--- src/rtl/apix_tx_framer.sv ---
// apix_tx_framer: turns 24-bit RGB pixels into 5-byte APIX frames (SYNC, D0, D1, D2, CRC) on an 8-bit link.
// Latency: a pixel accepted at edge T (FSM idle, tx_en=1) puts SYNC on apix_data after T+1 and CRC after T+5.
// Backpressure: a 1-deep holding register; pixel_ready drops while it is full, and it empties when a frame starts.
//
// Ports:
//   clk, rst_n    clock, asynchronous active-low reset
//   tx_en         frame-start enable, only looked at when a new frame could start
//   pixel_in      {R,G,B} pixel, qualified by pixel_valid, accepted when pixel_ready
//   apix_data     byte stream to the receiver (IDLE_BYTE between frames)
//   apix_clk      high in the same cycle as each frame byte
//   frame_start   high with the SYNC byte
//   busy          FSM is not idle
//   frame_count   frames fully sent, counted with the CRC byte, wraps
module apix_tx_framer #(
  parameter logic [7:0] SYNC_BYTE  = 8'hFF,
  parameter logic [7:0] IDLE_BYTE  = 8'h00,
  parameter int         GAP_CYCLES = 1
) (
  input  logic        clk,
  input  logic        rst_n,
  input  logic        tx_en,
  input  logic [23:0] pixel_in,
  input  logic        pixel_valid,
  output logic        pixel_ready,
  output logic [7:0]  apix_data,
  output logic        apix_clk,
  output logic        frame_start,
  output logic        busy,
  output logic [15:0] frame_count
);

  localparam logic [2:0] S_IDLE = 3'd0;
  localparam logic [2:0] S_SYNC = 3'd1;
  localparam logic [2:0] S_D0   = 3'd2;
  localparam logic [2:0] S_D1   = 3'd3;
  localparam logic [2:0] S_D2   = 3'd4;
  localparam logic [2:0] S_CRC  = 3'd5;
  localparam logic [2:0] S_GAP  = 3'd6;

  localparam logic [3:0] GAP_LOAD = (GAP_CYCLES > 0) ? 4'(GAP_CYCLES - 1) : 4'd0;

  logic [2:0]  state;
  logic [2:0]  next_state;
  logic [23:0] hold_q;
  logic        hold_full;
  logic [23:0] pix_q;
  logic [3:0]  gap_cnt;
  logic        start_ok;
  logic        load;
  logic        unload;
  logic [7:0]  tx_byte;
  logic        tx_strobe;

  assign pixel_ready = ~hold_full;
  assign load        = pixel_valid & ~hold_full;
  assign start_ok    = hold_full & tx_en;

  // The frame's final cycle (CRC, or the last GAP cycle) makes the idle-state
  // start decision itself, so a waiting pixel follows with no extra idle cycle
  // and frames repeat every 5+GAP_CYCLES cycles.
  always_comb begin
    next_state = S_IDLE;
    case (state)
      S_IDLE: next_state = start_ok ? S_SYNC : S_IDLE;
      S_SYNC: next_state = S_D0;
      S_D0:   next_state = S_D1;
      S_D1:   next_state = S_D2;
      S_D2:   next_state = S_CRC;
      S_CRC: begin
        if (GAP_CYCLES > 0) next_state = S_GAP;
        else                next_state = start_ok ? S_SYNC : S_IDLE;
      end
      S_GAP: begin
        if (gap_cnt == 4'd0) next_state = start_ok ? S_SYNC : S_IDLE;
        else                 next_state = S_GAP;
      end
      default: next_state = S_IDLE;
    endcase
  end

  // SYNC is only ever entered from an idle decision point, so that is when
  // the held pixel moves into the frame register.
  assign unload = (next_state == S_SYNC);

  // Outputs are registered from next_state so each byte appears in the same
  // cycle the FSM sits in its state.
  always_comb begin
    tx_byte   = IDLE_BYTE;
    tx_strobe = 1'b0;
    case (next_state)
      S_SYNC: begin tx_byte = SYNC_BYTE;     tx_strobe = 1'b1; end
      S_D0:   begin tx_byte = pix_q[7:0];    tx_strobe = 1'b1; end
      S_D1:   begin tx_byte = pix_q[15:8];   tx_strobe = 1'b1; end
      S_D2:   begin tx_byte = pix_q[23:16];  tx_strobe = 1'b1; end
      S_CRC: begin
        tx_byte   = pix_q[7:0] ^ pix_q[15:8] ^ pix_q[23:16];
        tx_strobe = 1'b1;
      end
      default: begin tx_byte = IDLE_BYTE; tx_strobe = 1'b0; end
    endcase
  end

  always_ff @(posedge clk or negedge rst_n) begin
    if (!rst_n) begin
      state     <= S_IDLE;
      hold_q    <= 24'd0;
      hold_full <= 1'b0;
      pix_q     <= 24'd0;
      gap_cnt   <= 4'd0;
    end else begin
      state <= next_state;
      if (load) begin
        hold_q    <= pixel_in;
        hold_full <= 1'b1;
      end else if (unload) begin
        hold_full <= 1'b0;
      end
      if (unload) pix_q <= hold_q;
      if (next_state == S_GAP && state != S_GAP) gap_cnt <= GAP_LOAD;
      else if (state == S_GAP && gap_cnt != 4'd0) gap_cnt <= gap_cnt - 4'd1;
    end
  end

  always_ff @(posedge clk or negedge rst_n) begin
    if (!rst_n) begin
      apix_data   <= IDLE_BYTE;
      apix_clk    <= 1'b0;
      frame_start <= 1'b0;
      busy        <= 1'b0;
      frame_count <= 16'd0;
    end else begin
      apix_data   <= tx_byte;
      apix_clk    <= tx_strobe;
      frame_start <= (next_state == S_SYNC);
      busy        <= (next_state != S_IDLE);
      if (next_state == S_CRC) frame_count <= frame_count + 16'd1;
    end
  end

endmodule
--- config.mk ---
export PLATFORM = asap7
export DESIGN_NAME = apix_tx_framer
export DESIGN_NICKNAME = d
export VERILOG_FILES = /design/src/rtl/apix_tx_framer.sv
export SDC_FILE = /design/constraint.sdc
export NUM_CORES = 1
export LEC_CHECK = 0
export ABC_AREA = 1
export BUFFER_PORTS_ARGS = -buffer_cell BUFx4_ASAP7_75t_R
export CAP_MARGIN = 10
export CORE_UTILIZATION = 64
export CORNER = BC
export CTS_BUF_LIST = BUFx16f_ASAP7_75t_R
export DETAILED_ROUTE_END_ITERATION = 7
export PLACE_DENSITY = 0.85
export SLEW_MARGIN = 20
export SYNTH_ARGS = -nofsm -noshare
export SYNTH_HDL_FRONTEND = slang
export SYNTH_SLANG_ARGS = --single-unit
--- constraint.sdc ---
# times in ps, capacitances in fF
create_clock -name clk -period 515 [get_ports clk]
set_input_delay 103 -clock clk [delete_from_list [all_inputs] [get_ports clk]]
set_output_delay 103 -clock clk [all_outputs]
set_load 1 [all_outputs]
======== Word-level counts from Yosys, hierarchy flattened ========
Index checks and enable logic that the tools add are counted.
W data, S select, Z words.
storage, ports and cells
  register bits after elaboration ......... 83
  input port bits ......................... 28
  output and inout bits ................... 28
operators by class
  add/sub/neg operators ................... 2
  eq/ne operators ......................... 13
  muxes and demuxes ....................... 9
  bitwise gates (word level) .............. 5
  reductions and logical operators ........ 9
operators with widths
  cell                     count
  $pmux W8 S5              1
  $pmux W3 S7              1
  $eq A3 B3 Y1 const B     6
  $add A16 B1 Y16 const B  1
  $xor A8 B8 Y8            2
  $eq A3 B2 Y1 const B     4
  $mux W4                  2
  $eq A3 B1 Y1 const B     2
  $reduce_or A5 Y1         1
  $logic_not A4 Y1         1
  $mux W1                  4
  $reduce_bool A2 Y1       2
  $reduce_bool A4 Y1       1
  $sub A4 B1 Y4 const B    1
  $logic_not A3 Y1         1
  $mux W3                  1
  $ne A3 B3 Y1 const B     1
  $reduce_bool A3 Y1       1
  $and A1 B1 Y1            2
  $logic_and A1 B1 Y1      2
  $not A1 Y1               1

======== Logic depth before layout (Yosys ltp) ========
Gate-level depths: netlist (run 1).
  depth after elaboration ................. 7
  mapped depth ............................ 13

======== Worst setup path before layout (run 1) ========
Ideal clock, no wire load.
  path kind ............................... input port to flip-flop
  from .................................... input port tx_en
  to ...................................... register pix_q[0]
  library setup time ...................... 15.0 ps
  data arrival time ....................... 238.9 ps
  slack ................................... 261.1 ps
  stages on the path ...................... 9
  buffers on the path ..................... 2
  cells stage by stage .................... INVx1 > NOR2x1 > AND3x1 > AOI21x1 > BUFx3 > INVx2 > BUFx2 > AOI21x1 > NOR2x1
between the ends
  longest elaborated chain between the ends .. 5
RTL lines
  item                    RTL line  RTL
  start: declaration      21        input logic tx_en,
  $and A1 B1 Y1 (*)       56        assign start_ok = hold_full & tx_en;
  $mux W1 (*)             64, 74
  $mux W3                 74        if (gap_cnt == 4'd0) next_state = start_ok ? S_SYNC : S_IDLE;
  $pmux W3 S7 (*)         63        case (state)
  $eq A3 B1 Y1 (*)        83        assign unload = (next_state == S_SYNC);
  end signal: assignment  118       if (unload) pix_q <= hold_q;
  end: declaration        46        logic [23:0] pix_q;
Mark *: on every way between the ends. The rest lies on a longest branch, timed or not.
A chain may end at the register's enable or synchronous reset.

======== Final worst setup path (run 1) ========
  from .................................... register state[1]
  to ...................................... register apix_clk
between the ends
  longest elaborated chain between the ends .. 5
RTL lines
  item                                        RTL line  RTL
  start: declaration                          42        logic [2:0] state;
  start signal: assignment                    111       state <= next_state;
  $eq A3 B3 Y1, or another cell as far along  63
  $pmux W3 S7 (*)                             63
  $eq A3 B1 Y1, or another cell as far along  90        case (next_state)
  $reduce_or A5 Y1 (no line) (*)              --
  $mux W1 (*)                                 90
  via tx_strobe                               52        logic tx_strobe;
  end signal: assignment                      133       apix_clk <= tx_strobe;
  end: declaration                            26        output logic apix_clk,
Mark *: on every way through the listed nets, which the timed path passes. The rest lies on a longest branch.

==> results of run 1 <==
[metrics by stage]
step                total power, µW  hold WS (ps)  std cells
global placement               1230          39.4        657
floorplan                      1190          38.3        547
finish                         1500          39.9        673
CTS                            1500          40.4        673
global route                   1550          41.7        673
detailed placement             1240          40.2        657
[cells in the mapped netlist, drive strengths merged (7+ instances only)]
cell,count,area (µm²)
AOI21,30,3.50
INV,97,4.51
AO22,7,0.919
DFFASRHQN,83,31.5
AOI211,7,1.22
BUF,20,2.23
OR2,8,0.700
XOR2,16,2.57
AO21,27,2.36
NOR3,29,4.65
AND2,7,0.612
AND3,37,3.24
NAND2,31,3.35
NOR2,52,4.78
[kinds of logic (layout without fill, tap and decap cells)]
group           Yosys count  in the layout  share of synthesized area (%)
xor+xnor                 18             18                           4.25
simple gates            167            167                           26.3
other cells               1             83                         0.0644
compound gates           79             79                           13.1
flops                    83             83                           46.4
buf+inv                 117            169                           9.92
[report_power, final]
part           total, µW  switching, µW  internal, µW
Sequential           455           74.4           381
Clock                260           97.9           162
Combinational        780            471           309
[worst min path at each step]
stage / start / cells past startpoint / slack, ps / to
after floorplan: frame_count[11]$_DFFE_PN0P_ / 1 / 38 / frame_count[11]$_DFFE_PN0P_
after global placement: frame_count[11]$_DFFE_PN0P_ / 1 / 39 / frame_count[11]$_DFFE_PN0P_
after detailed placement: frame_count[11]$_DFFE_PN0P_ / 1 / 40 / frame_count[11]$_DFFE_PN0P_
after CTS: frame_count[11]$_DFFE_PN0P_ / 1 / 40 / frame_count[11]$_DFFE_PN0P_
after global routing: frame_count[11]$_DFFE_PN0P_ / 1 / 42 / frame_count[11]$_DFFE_PN0P_
final: frame_count[11]$_DFFE_PN0P_ / 1 / 40 / frame_count[11]$_DFFE_PN0P_
[layer usage]
metal	up-vias	part of all wire, %	track usage, %
M1	1620	-	-
M2	2257	37	19.9
M3	196	50	18.0
M4	29	9.3	3.03
M5	0	3.0	3.02
M6	0	0	0
M7	-	0	0
[flip-flops by register name, indices dropped and copies added (netlist names)]
name and flops:
apix_data 8, busy 1, apix_clk 1, hold_q 24
frame_count 16, gap_cnt 4, pix_q 24, frame_start 1
hold_full 1, state 3
[area by class of cell]
| class | instances | area [µm²] |
|---|---|---|
| Inverter | 97 | 4.51 |
| Timing Repair Buffer | 56 | 5.70 |
| Sequential cell | 83 | 31.5 |
| Clock inverter | 7 | 0.379 |
| Multi-Input combinational cell | 264 | 29.6 |
| Fill cell | 538 | 22.1 |
| Clock buffer | 9 | 2.89 |
| Tap cell | 74 | 2.16 |
| Tie cell | 83 | 3.63 |
==> impl_metrics.csv, run 1 <==
group,metric,value,unit
run_status,status,"finished clean",
global_route,grt.overflow.total,0,
critical_path,crit_cells,9,
cells_and_area,antenna_cells,0,
critical_path,reg2reg_slack,192,ps
global_route,track_usage,8.94,%
critical_path,endpoint,"apix_clk$_DFF_PN0_",
sta,finalCriticalPeriod,323,ps
yosys,netlist_instances,465,
yosys,synthArstFlopShare,100,%
critical_path,critical_path_class,"register to register",
clock_network,cts_hold_buf,0,
critical_path,r2r_end,"apix_clk$_DFF_PN0_",
die,die_h,12.3,µm
flow_run,cap_violations,0,
sta,rsz0062_at_grt,"false",
detailed_routing,drc,0,
critical_path,crit_path_start_kind,"register",
critical_path,crit_chain,"NAND2x1 > NOR2x1 > NOR2x1 > INVx2 > NOR2x2 > NAND2x2 > INVx6 > NAND2x2 > AND2x2",
detailed_routing,wl_m4,95,µm
placed_design,io_buffers,55,
critical_path,crit_path_max_fanout,26,
detailed_routing,firstDrtPassIters,3,
detailed_routing,routed_wirelength,1020,µm
critical_path,cp-startpoint,"state[1]$_DFF_PN0_",
placed_design,gp_congestion,0.526,
yosys,synthFlopType,"DFFASRHQNx1",
yosys,netlist_area,67.9,µm²
sta,relSlewSlack,49.8,%
placed_design,placed_cell_area,77.1,µm²
clock_network,post_cts_resized,0,
sta,max_freq,3100,MHz
clock_network,cts_root_buffer,"BUFx16f",
power,vdd_drop_max,7.51,mV
critical_path,timing.rr.start,"state[1]$_DFF_PN0_",
die,dieArea,151,µm²
cells_and_area,utilization,78.4,%
yosys,avgSynthCellArea,0.146,µm²
clock_network,cts_buffers,9,
cells_and_area,final_common_cell,"INVx1",
detailed_routing,drtAntennaViolNets,0,
critical_path,cp_slowest_cell,"DFFASRHQNx1",
clock_network,htree_levels,3,
critical_path,cp_num_buf_inv,2,
sta,drv_slew,0,
critical_path,arrival,349,ps
cells_and_area,design_area,80.4,µm²
power,powerDensity,18600,nW/µm²
cells_and_area,drive_gt1_share,21.5,%
cells_and_area,nets,622,
clock_network,clockBufferDepth,2,
detailed_routing,wl_m2,381,µm
sta,clock-skew-final,4.13,ps
yosys,seq_area_frac_synth,46.4,%
critical_path,worst-endpoint-required,541,ps
detailed_routing,wire_per_inst,1.52,µm
critical_path,cpLargestDelayFamily,"simple AND/OR/NAND/NOR gates",
global_route,grt_first_pass_wirelength,1780,µm
detailed_routing,via_count,4102,
sta,fin_crit_sh,62.7,%
critical_path,r2r_cells,9,
yosys,ys_seq_elements,83,
yosys,yosysWarnings,1,
die,floorplan.initialDensity,66.2,%
sta,fin_ws,192,ps
die,die_w,12.3,µm
clock_network,clkTransAtPathRegs,10,ps
clock_network,cts_tree,"built",
placed_design,dp_slack,201,ps
yosys,synth_cell_types,30,
worst_hold_path,hold_path_class,"register to register",
placed_design,hpwl,780,µm
sta,setup_violations,0,
critical_path,crit_path_max_incr_delay,71,ps
die,core-area,102,µm²
clock_network,clk_latency,38,ps
die,num_rows,37,
critical_path,end_kind,"register",
power,p_leak,0.0378,µW
sta,tightest_slew,161,ps
detailed_routing,via_per_inst,6.10,
die,io_pins,56,
cells_and_area,mostFrequentLayoutCells,"INVx1, DFFASRHQNx1, TIEHIx1, BUFx4, NOR2x1",
detailed_routing,drt_iter0_markers,92,
cells_and_area,syn_to_final_growth,18.4,%
sta,fin_tns_setup,0,ps
global_route,grt_max_degree,84,
detailed_routing,wl_m3,513,µm
sta,hold_viol_final,0,
global_route,grt_pass1_vias,4000,
clock_network,cts.sinks,83,
clock_network,postCtsSetupBuffers,0,
No activity file was read; power rests on OpenSTA's default activity.
==> inputs of run 2 (changes only) <==
--- a/config.mk
+++ b/config.mk
@@ -8,11 +8,11 @@
 export ABC_AREA = 1
 export BUFFER_PORTS_ARGS = -buffer_cell BUFx4_ASAP7_75t_R
 export CAP_MARGIN = 10
-export CORE_UTILIZATION = 64
+export CORE_UTILIZATION = 54
 export CORNER = BC
 export CTS_BUF_LIST = BUFx16f_ASAP7_75t_R
 export DETAILED_ROUTE_END_ITERATION = 7
-export PLACE_DENSITY = 0.85
+export PLACE_DENSITY = 0.77
 export SLEW_MARGIN = 20
 export SYNTH_ARGS = -nofsm -noshare
 export SYNTH_HDL_FRONTEND = slang
==> constraint.sdc (replaced) <==
# times in ps, capacitances in fF
create_clock -name clk -period 281 [get_ports clk]
set_input_delay 56.2 -clock clk [delete_from_list [all_inputs] [get_ports clk]]
set_output_delay 56.2 -clock clk [all_outputs]
set_load 1 [all_outputs]
==> run 2 against run 1 <==
Effect of this change: power up 85%; clock power rose by 83%; design area up 1.0%; first-iteration DRC count up 14%; sequential cell count stayed put; routed wire length grew 2.8%; die area rose by 15%; combinational power rose by 91%; sequential share of layout area shrank 0.39 points; register-to-register slack worse by 160 ps; largest cell class unchanged; largest power group unchanged.
==> impl_metrics.csv, run 2 (same netlist as run 1, synthesis figures left out) <==
group,metric,value,unit
run_status,status,"finished clean",
flow_run,cap_violations,0,
cells_and_area,final_common_cell,"INVx1",
critical_path,critical_path_class,"register to register",
critical_path,r2r_cells,11,
clock_network,cts_tree,"built",
clock_network,htree_levels,3,
sta,finalCriticalPeriod,251,ps
sta,fin_tns_setup,0,ps
cells_and_area,multi_input_area,29.6,µm²
placed_design,gp_congestion,0.571,
global_route,grt_pass1_vias,4060,
clock_network,post_cts_resized,0,
clock_network,postCtsSetupBuffers,0,
sta,clock-skew-final,3.79,ps
die,io_pins,56,
sta,hold_ws,25.8,ps
die,dieArea,175,µm²
die,die_w,13.2,µm
cells_and_area,nets,627,
critical_path,r2r_end,"pix_q[15]$_DFFE_PN0P_",
global_route,grt_first_pass_wirelength,1820,µm
detailed_routing,via_count,4045,
cells_and_area,top_regs,"hold_q: 24 flops, pix_q: 24 flops, frame_count: 16 flops",
power,p_leak,0.0383,µW
sta,setup_violations,0,
die,die_h,13.2,µm
global_route,grt.overflow.total,0,
die,core-area,124,µm²
detailed_routing,routed_wirelength,1050,µm
critical_path,worst-endpoint-required,303,ps
cells_and_area,syn_to_final_growth,19.6,%
placed_design,hpwl,815,µm
critical_path,end_kind,"register",
worst_hold_path,hold_path_class,"input port to async pin",
power,powerDensity,34100,nW/µm²
clock_network,clkTransAtPathRegs,9,ps
detailed_routing,firstDrtPassIters,2,
clock_network,cts_buffers,9,
die,num_rows,41,
sta,relSlewSlack,26.0,%
cells_and_area,drive_gt1_share,22.1,%
detailed_routing,wire_per_inst,1.53,µm
detailed_routing,via_per_inst,5.91,
die,floorplan.initialDensity,54.8,%
power,fin_total_pwr,2770,µW
critical_path,timing.rr.start,"state[0]$_DFF_PN0_",
detailed_routing,drtAntennaViolNets,0,
critical_path,crit_path_start_kind,"register",
sta,max_freq,3980,MHz
critical_path,arrival,273,ps
power,vdd_drop_max,17.4,mV
sta,fin_crit_sh,89.4,%
sta,hold_viol_final,0,
critical_path,reg2reg_slack,30,ps
clock_network,cts_hold_buf,0,
placed_design,io_buffers,55,
clock_network,cts_root_buffer,"BUFx16f",
sta,rsz0062_at_grt,"false",
clock_network,cts.sinks,83,
clock_network,clk_latency,39,ps
cells_and_area,fillCellCount,664,
critical_path,crit_path_max_fanout,24,
placed_design,dp_cells,670,
cells_and_area,mostFrequentLayoutCells,"INVx1, DFFASRHQNx1, TIEHIx1, BUFx4, NOR2x1",
cells_and_area,seqCellArea,31.5,µm²
global_route,track_usage,7.89,%
clock_network,clockBufferDepth,2,
sta,tightest_slew,237,ps
cells_and_area,antenna_cells,0,
detailed_routing,drt_iter0_markers,105,
cells_and_area,fin_cells,685,
global_route,grt_max_degree,84,
sta,drv_slew,0,
detailed_routing,drc,0,
run 2: cell types whose count changed in the layout (fill, tap and decap cells not counted), sizes merged:
cell | previous run | this run
BUF | 65 | 70
INV | 104 | 103
run 2: worst max-delay path by stage:
stage / start / end / slack, ps / cells past startpoint
global route: state[0]$_DFF_PN0_ / pix_q[22]$_DFFE_PN0P_ / 21 / 11
detailed placement: state[0]$_DFF_PN0_ / pix_q[7]$_DFFE_PN0P_ / 38 / 11
CTS: state[0]$_DFF_PN0_ / pix_q[7]$_DFFE_PN0P_ / 35 / 11
finish: state[0]$_DFF_PN0_ / pix_q[15]$_DFFE_PN0P_ / 30 / 11
global placement: state[0]$_DFF_PN0_ / pix_q[7]$_DFFE_PN0P_ / 40 / 11
floorplan: hold_full$_DFFE_PN0P_ / pix_q[0]$_DFFE_PN0P_ / 67 / 9
run 2: layer usage:
metal | part of all wire, % | vias up | global-route usage (%) | wire, µm
M1 | - | 1629 | - | -
M2 | 39 | 2197 | 16.9 | 405
M3 | 50 | 190 | 16.1 | 525
M4 | 8.2 | 29 | 3.05 | 86
M5 | 3.1 | 0 | 2.81 | 33
M6 | 0 | 0 | 0 | 0
M7 | 0 | - | 0 | 0
run 2: power breakdown:
part / internal [µW] / switching (µW)
Clock: 296 / 178
Combinational: 587 / 898
Sequential: 699 / 111
Total: 1580 / 1190
run 2: final cells by class:
type	count	area share (%)
clock inverter	6	0.413
timing repair buffer	61	7.78
inverter	97	5.55
sequential	83	38.8
tie	83	4.47
multi-input combinational	264	36.5
tap	82	2.95
clock buffer	9	3.56
run 2: per-stage QoR:
| stage | util (%) | cell area (µm²) | setup slack (ps) |
|---|---|---|---|
| 2_1_floorplan | - | 71.5 | 66.9 |
| 3_3_place_gp | 63.0 | 77.9 | 40.2 |
| 3_5_place_dp | 63.0 | 77.9 | 38.4 |
| 4_1_cts | 65.6 | 81.2 | 34.7 |
| 5_1_grt | 65.6 | 81.2 | 21.0 |
| 6_report | 65.6 | 81.2 | 29.6 |
run 2: critical path, cell delays in order (launching register included):
cell	delay [ps]
DFFASRHQNx1	66
INVx5	14
NOR2x2	11
NAND2x2	10
INVx4	13
NOR2x1	11
INVx2	10
NOR2x2	11
NAND2x2	18
BUFx6f	29
NOR3x1	16
NOR2x1	11
